**src/rtl/conv2d_stream.sv**
```systemverilog
// conv2d_stream: streaming KxK 2-D convolution over a raster-ordered N x N frame.
//
// Pixels arrive in raster order on i_x with a valid/ready handshake. K-1 line buffers
// (depth N) keep the previous rows, and a KxK window register shifts one column per
// accepted pixel. Row/col counters decide when a window is complete, including stride
// decimation. The datapath has two stages: registered products, then a registered sum.
// A frame-level FSM (IDLE/RUN/FLUSH) gates weight loading and drains the pipeline.
//
// Parameters:
//   KERNEL_SIZE  kernel edge K (>=2)
//   DATA_BW      pixel width, signed
//   WEIGHT_BW    weight width, signed
//   SUM_BW       accumulator / output width, signed, wraps modulo 2**SUM_BW
//   ADDR_BW      weight address width (2**ADDR_BW >= K*K)
//   DATA_SIZE    frame edge N (>=K)
//   STRIDE       window step in both axes (>=1)
//
// Ports:
//   clk, rst        clock (rising edge), synchronous active-high reset
//   i_w_en/i_addr/i_w  weight write port (index r*K+c), honoured only in IDLE
//   i_valid/o_ready/i_x  pixel input handshake
//   o_valid/i_ready/o_y  result output handshake
//   o_last          marks the final output of a frame
//
// Configuration macro:
//   CONV_RELU_EN    when defined, the stage-2 sum is clamped to 0 if negative.

module conv2d_stream #(
  parameter int unsigned KERNEL_SIZE = 3,
  parameter int unsigned DATA_BW     = 8,
  parameter int unsigned WEIGHT_BW   = 8,
  parameter int unsigned SUM_BW      = 20,
  parameter int unsigned ADDR_BW     = 4,
  parameter int unsigned DATA_SIZE   = 32,
  parameter int unsigned STRIDE      = 1
) (
  input  logic                 clk,
  input  logic                 rst,
  input  logic                 i_w_en,
  input  logic [ADDR_BW-1:0]   i_addr,
  input  logic [WEIGHT_BW-1:0] i_w,
  input  logic                 i_valid,
  output logic                 o_ready,
  input  logic [DATA_BW-1:0]   i_x,
  output logic                 o_valid,
  input  logic                 i_ready,
  output logic [SUM_BW-1:0]    o_y,
  output logic                 o_last
);

  localparam int unsigned K        = KERNEL_SIZE;
  localparam int unsigned KK       = K * K;
  localparam int unsigned N        = DATA_SIZE;
  localparam int unsigned CW       = $clog2(N);
  localparam int unsigned PW       = DATA_BW + WEIGHT_BW;
  localparam int unsigned OUT      = (N - K) / STRIDE + 1;
  // Bottom-right pixel of the last stride-aligned window; may be short of N-1.
  localparam int unsigned LAST_POS = (K - 1) + (OUT - 1) * STRIDE;

  localparam logic [CW-1:0] LastIdx = CW'(N - 1);
  localparam logic [CW-1:0] LastWin = CW'(LAST_POS);

  typedef enum logic [1:0] {StIdle, StRun, StFlush} state_e;

  state_e state_q, state_d;

  logic [CW-1:0] col_q, row_q;

  logic signed [WEIGHT_BW-1:0] w_q   [KK];
  logic signed [DATA_BW-1:0]   lb_q  [K-1][N];
  logic signed [DATA_BW-1:0]   win_q [KK];
  logic signed [DATA_BW-1:0]   win_d [KK];
  // Column entering the window: col_vec[0] is the current row, col_vec[j] is j rows up.
  logic signed [DATA_BW-1:0]   col_vec [K];

  logic signed [PW-1:0]     prod_q [KK];
  logic signed [PW-1:0]     prod_d [KK];
  logic signed [SUM_BW-1:0] sum_d;
  logic signed [SUM_BW-1:0] y_d, y_q;

  logic v1_q, last1_q, v2_q, last2_q;
  logic adv, accept;
  logic win_done, win_last, frame_end;

  // Handshake. A stall holds the output register, which freezes every upstream stage.
  assign adv     = !v2_q || i_ready;
  assign o_ready = !rst && adv && !i_w_en && (state_q != StFlush);
  assign accept  = i_valid && o_ready;

  // Window completion is judged on the coordinates of the pixel being accepted.
  assign win_done = (32'(row_q) >= K - 1) && (32'(col_q) >= K - 1) &&
                    (((32'(row_q) - (K - 1)) % STRIDE) == 0) &&
                    (((32'(col_q) - (K - 1)) % STRIDE) == 0);
  assign win_last  = (row_q == LastWin) && (col_q == LastWin);
  assign frame_end = (row_q == LastIdx) && (col_q == LastIdx);

  // Frame FSM
  always_comb begin
    state_d = state_q;
    unique case (state_q)
      StIdle:  if (accept) state_d = StRun;
      StRun:   if (accept && frame_end) state_d = StFlush;
      // Empty after this edge: stage 1 holds nothing and stage 2 is moving on.
      StFlush: if (adv && !v1_q) state_d = StIdle;
      default: state_d = StIdle;
    endcase
  end

  // Window next-state: shift left one column, new column enters on the right.
  always_comb begin
    col_vec[0] = i_x;
    for (int j = 1; j < K; j++) begin
      col_vec[j] = lb_q[j-1][col_q];
    end
    for (int r = 0; r < K; r++) begin
      for (int c = 0; c < K - 1; c++) begin
        win_d[r*K + c] = win_q[r*K + c + 1];
      end
    end
    // Row 0 of the window is the oldest row.
    for (int r = 0; r < K; r++) begin
      win_d[r*K + K - 1] = col_vec[K - 1 - r];
    end
  end

  // Stage-1 products are taken from the window including the pixel being accepted.
  always_comb begin
    for (int i = 0; i < KK; i++) begin
      prod_d[i] = PW'(win_d[i]) * PW'(w_q[i]);
    end
  end

  always_comb begin
    sum_d = '0;
    for (int i = 0; i < KK; i++) begin
      sum_d = sum_d + SUM_BW'(prod_q[i]);
    end
    y_d = sum_d;
`ifdef CONV_RELU_EN
    if (sum_d[SUM_BW-1]) begin
      y_d = '0;
    end
`endif
  end

  // Control: FSM, counters, weights, pipeline valid/last
  always_ff @(posedge clk) begin
    if (rst) begin
      state_q <= StIdle;
      col_q   <= '0;
      row_q   <= '0;
      v1_q    <= 1'b0;
      last1_q <= 1'b0;
      v2_q    <= 1'b0;
      last2_q <= 1'b0;
      for (int i = 0; i < KK; i++) begin
        w_q[i] <= '0;
      end
    end else begin
      state_q <= state_d;

      // Out-of-range addresses match no entry and are dropped.
      if (i_w_en && (state_q == StIdle)) begin
        for (int i = 0; i < KK; i++) begin
          if (i_addr == ADDR_BW'(i)) begin
            w_q[i] <= i_w;
          end
        end
      end

      if (accept) begin
        if (col_q == LastIdx) begin
          col_q <= '0;
          row_q <= (row_q == LastIdx) ? '0 : row_q + 1'b1;
        end else begin
          col_q <= col_q + 1'b1;
        end
      end

      if (adv) begin
        v1_q    <= accept && win_done;
        last1_q <= accept && win_done && win_last;
        v2_q    <= v1_q;
        last2_q <= last1_q;
      end
    end
  end

  // Datapath: line buffers, window, products, sum
  always_ff @(posedge clk) begin
    if (rst) begin
      for (int j = 0; j < K - 1; j++) begin
        for (int n = 0; n < N; n++) begin
          lb_q[j][n] <= '0;
        end
      end
      for (int i = 0; i < KK; i++) begin
        win_q[i]  <= '0;
        prod_q[i] <= '0;
      end
      y_q <= '0;
    end else begin
      if (accept) begin
        // Each buffer slot at this column ages by one row.
        lb_q[0][col_q] <= i_x;
        for (int j = 1; j < K - 1; j++) begin
          lb_q[j][col_q] <= lb_q[j-1][col_q];
        end
        for (int i = 0; i < KK; i++) begin
          win_q[i]  <= win_d[i];
          prod_q[i] <= prod_d[i];
        end
      end
      if (adv && v1_q) begin
        y_q <= y_d;
      end
    end
  end

  assign o_valid = v2_q && !rst;
  assign o_last  = v2_q && last2_q && !rst;
  assign o_y     = (v2_q && !rst) ? y_q : '0;

endmodule
```
**config.mk**
```make
export PLATFORM = ihp-sg13g2
export DESIGN_NAME = conv2d_stream
export DESIGN_NICKNAME = d
export VERILOG_FILES = /design/src/rtl/conv2d_stream.sv
export SDC_FILE = /design/constraint.sdc
export NUM_CORES = 2
export LEC_CHECK = 0
export BUFFER_PORTS_ARGS = -buffer_cell sg13g2_buf_4
export CAP_MARGIN = 25
export CELL_PAD_IN_SITES_DETAIL_PLACEMENT = 1
export CELL_PAD_IN_SITES_GLOBAL_PLACEMENT = 2
export CORE_MARGIN = 18
export CORE_UTILIZATION = 38
export CTS_CLUSTER_DIAMETER = 200
export CTS_CLUSTER_SIZE = 8
export DETAILED_ROUTE_END_ITERATION = 16
export GPL_TIMING_DRIVEN = 1
export PLACE_DENSITY_LB_ADDON = 0.1
export SLEW_MARGIN = 40
export SYNTH_ARGS = -nofsm -noshare
export SYNTH_HDL_FRONTEND = slang
export SYNTH_SLANG_ARGS = --single-unit
```
**constraint.sdc**
```tcl
create_clock -name clk -period 3.46 [get_ports clk]
set_input_delay 0.346 -clock clk [delete_from_list [all_inputs] [get_ports clk]]
set_output_delay 0.346 -clock clk [all_outputs]
set_load 0.05 [all_outputs]
```
==> impl_metrics.py <==
metrics = {
    "run_status": {
        "status": "finished with violations",
        "violations": "max-fanout violations, negative setup slack",
    },
    "power_and_ir_drop": {
        "sequentialPowerShare_pct": 55.0,
        "p_leak_nw": 11400,
        "p_comb_share_pct": 8.4,
        "total_power_w": 0.0235,
        "pwr-share-clk_pct": 36.5,
        "swShare_pct": 18.7,
        "p_int_w": 0.0190,
        "power_density_nw_per_um2": 158,
        "peakVddDrop_uv": 8900,
        "p_sw_w": 0.00439,
    },
    "placed_design": {
        "placed_cell_area_um2": 138000,
        "detailed_place_hpwl_um": 278000,
        "numPortBuffers": 47,
        "dpl.cell_count": 10900,
        "gp_congestion": 0.461,
    },
    "hold_path": {
        "hold_path.class": "primary input to flip-flop",
    },
    "floorplan": {
        "die_area_um2": 382000,
        "io_pins": 48,
        "core_um2": 336000,
        "n_tap_cell": 0,
        "die_x_um": 618,
        "rows": 153,
        "dieHeight_um": 618,
        "initial_core_util_pct": 38.3,
    },
    "clock_tree": {
        "clk_path_buf_depth": 3,
        "cts_buffers": 120,
        "cts_tree": "done",
        "clock_latency_ps": 390,
        "cts-root-buf": "buf_16",
        "htreeDepth": 4,
        "clkSlewWorstSetupHoldPaths_ps": 30,
        "clkSinkCount": 812,
    },
    "synth": {
        "synthMuxAreaShare_pct": 5.37,
        "synthSimpleGateAreaFrac_pct": 23.5,
        "ys_types": 43,
        "avgSynthCellArea_um2": 13.4,
        "ys.warnings.count": 1,
        "synth_commonest_cells": "o21ai_1 (1,342), nand2_1 (1,152), xnor2_1 (1,006)",
        "synth_top_area_share_pct": 30.9,
        "synth_comb_area_leader": "simple AND/OR/NAND/NOR gates",
        "synth_compound_area_share_pct": 16.1,
        "synth_largest_area_cell": "dfrbpq_1",
        "ys_ff_latch": 812,
        "synth_xor_area_share_pct": 13.9,
        "syn-cell-area_um2": 129000,
        "synth_most_common_cell": "o21ai_1",
        "seq_area_frac_synth_pct": 30.9,
        "synth_top_flop_cell": "dfrbpq_1",
        "synth_area_leaders": "dfrbpq_1 (31%), xnor2_1 (11%), o21ai_1 (9.5%)",
        "synth_cells": 9595,
    },
    "route": {
        "ant_nets": 0,
        "dr_wl_metal3_um": 144000,
        "drt_wl_total_um": 344000,
        "drt-initial-drc-count": 3348,
        "avgRoutedWirePerCell_um": 30.2,
        "dr_wl_metal4_um": 10200,
        "drc": 0,
        "vias": 68800,
        "drtPass1Iterations": 5,
        "wl_metal2_um": 190000,
        "drt-vias-per-instance": 6.04,
    },
    "final_layout": {
        "layout-drive-gt1-share_pct": 6.93,
        "area_growth_pct": 15.4,
        "final_cells": 11400,
        "nets": 11400,
        "final_cell_area_um2": 148000,
    },
    "global_routing": {
        "grt_pass1_wl_um": 512000,
        "use_metal3_pct": 17.4,
        "grt_max_degree": 17,
        "grt_pass1_vias": 70500,
        "metal4_usage_pct": 0.362,
        "grt_antenna_before_repair": 8,
        "grt_busiest_layer": "Metal2",
        "overflow": 0,
        "grt_use_total_pct": 11.2,
        "grtUsagemetal2_pct": 28.2,
    },
    "sta": {
        "slew-limit-headroom_pct": 64.7,
        "finalCriticalPeriod_ps": 3930,
        "max_freq_ghz": 0.254,
        "worstMarginPinSlew_ps": 886,
        "drv_fanout": 3,
        "rsz0062_at_grt": "yes",
        "finClkSkew_ps": 23.5,
        "finalHoldViolations": 0,
        "setup_viol": 22,
        "drv_slew": 0,
        "fin_ws_ps": -473,
        "fin_crit_sh_pct": 114,
    },
    "worst_setup_path": {
        "slowest_delay_ps": 260,
        "critPathLaunchType": "flip-flop",
        "cp_slowest_cell": "or4_1",
        "cpMostUsedCell": "o21ai_1",
        "crit_fanout": 8,
        "crit_type": "flip-flop to flip-flop",
        "end_kind": "flip-flop",
        "cp.required_ps": 3730,
        "cp.arrival_ps": 4200,
    },
    "flow_run": {
        "cap_viol_max_count": 0,
    },
}
-- registers in the layout, indices dropped and copies added, names as in the netlist --
register / count
state_q: 2
last1_q: 1
win_q: 48
prod_q: 144
v1_q: 1
lb_q: 512
row_q: 5
y_q: 20
v2_q: 1
col_q: 5
w_q: 72
last2_q: 1
-- power by group through the flow --
stage	clock [W]	combinational, W	sequential, W
floorplan	0	0.00138	0.0129
global placement	0	0.00184	0.0130
detailed placement	0	0.00188	0.0130
CTS	0.00863	0.00192	0.0129
global route	0.00899	0.00219	0.0129
finish	0.00857	0.00198	0.0129
-- layout make-up --
class                           count  area [um^2]
Antenna cell                        2         10.9
Clock buffer                      131         5920
Clock inverter                      2         12.7
Fill cell                       24500       188000
Inverter                          212         1160
Multi-Input combinational cell   7278        76400
Sequential cell                   812        39900
Tie cell                          812         5890
Timing Repair Buffer             2149        19200
-- worst max-delay path: cells and delay by family (launching register included) --
kind	cells	cell delay, ps
buf+inv	9	990
flops	1	190
simple gates	8	1120
compound gates	11	1250
xor+xnor	2	270
-- what timing repair did --
action,4_1_cts,5_1_grt
gates resized for setup,112,237
setup buffers,171,271
endpoints found under the hold margin,5,1
pin swaps,144,302
hold buffers,5,1
setup endpoints to repair,24,52
cloned,0,0
-- layout by cell type, fill, tap and decap left out, drive strengths merged, types with 45 or more instances in the layout --
master and count:
or2 124, and2 208, nand4 116, nor2 609, a21o 120, xnor2 1006, a22oi 152, nand2 1157
buf 2274, nor2b 133, mux4 67, dfrbpq 812, tiehi 812, a21oi 446, nand3 814, nor3 113
nor4 45, a221oi 88, mux2 240, inv 214, o21ai 1342, xor2 228, nand2b 161
-- routing by layer --
layer	up-vias	share of wire, %
Metal5	-	0
Metal4	0	3.0
Metal3	1196	42
Metal2	32000	55
Metal1	35600	-
-- per-stage QoR --
step | utilization (%) | hold slack (ps) | setup WS, ps | setup TNS [ps]
3_5_place_dp | 41.0 | 280 | -644 | -5970
4_1_cts | 43.4 | 18.0 | -391 | -4830
2_1_floorplan | - | 266 | 20.9 | 0
5_1_grt | 44.2 | 0.940 | -789 | -13720
6_report | 44.2 | 163 | -473 | -4640
3_3_place_gp | 41.0 | 275 | -441 | -3670
-- path summary, 6_finish.rpt --
kind	slack, ps	end	cells past startpoint	startpoint
max	-470	prod_q[0][92]$_SDFFCE_PN0P_	30	col_q[4]$_SDFFE_PP0P_
min	160	w_q[0][65]$_DFFE_PP_	2	i_w[1]
max reg2reg	-470	prod_q[0][92]$_SDFFCE_PN0P_	30	col_q[4]$_SDFFE_PP0P_
min reg2reg	290	lb_q[1][255]$_SDFFCE_PN0P_	2	lb_q[1][255]$_SDFFCE_PN0P_
-- cell families after synthesis --
logic type,after synthesis
mux,307
other cells,1
simple gates,3589
buf+inv,1504
compound gates,2148
flops,812
xor+xnor,1234
No activity file was read; power rests on OpenSTA's default activity.
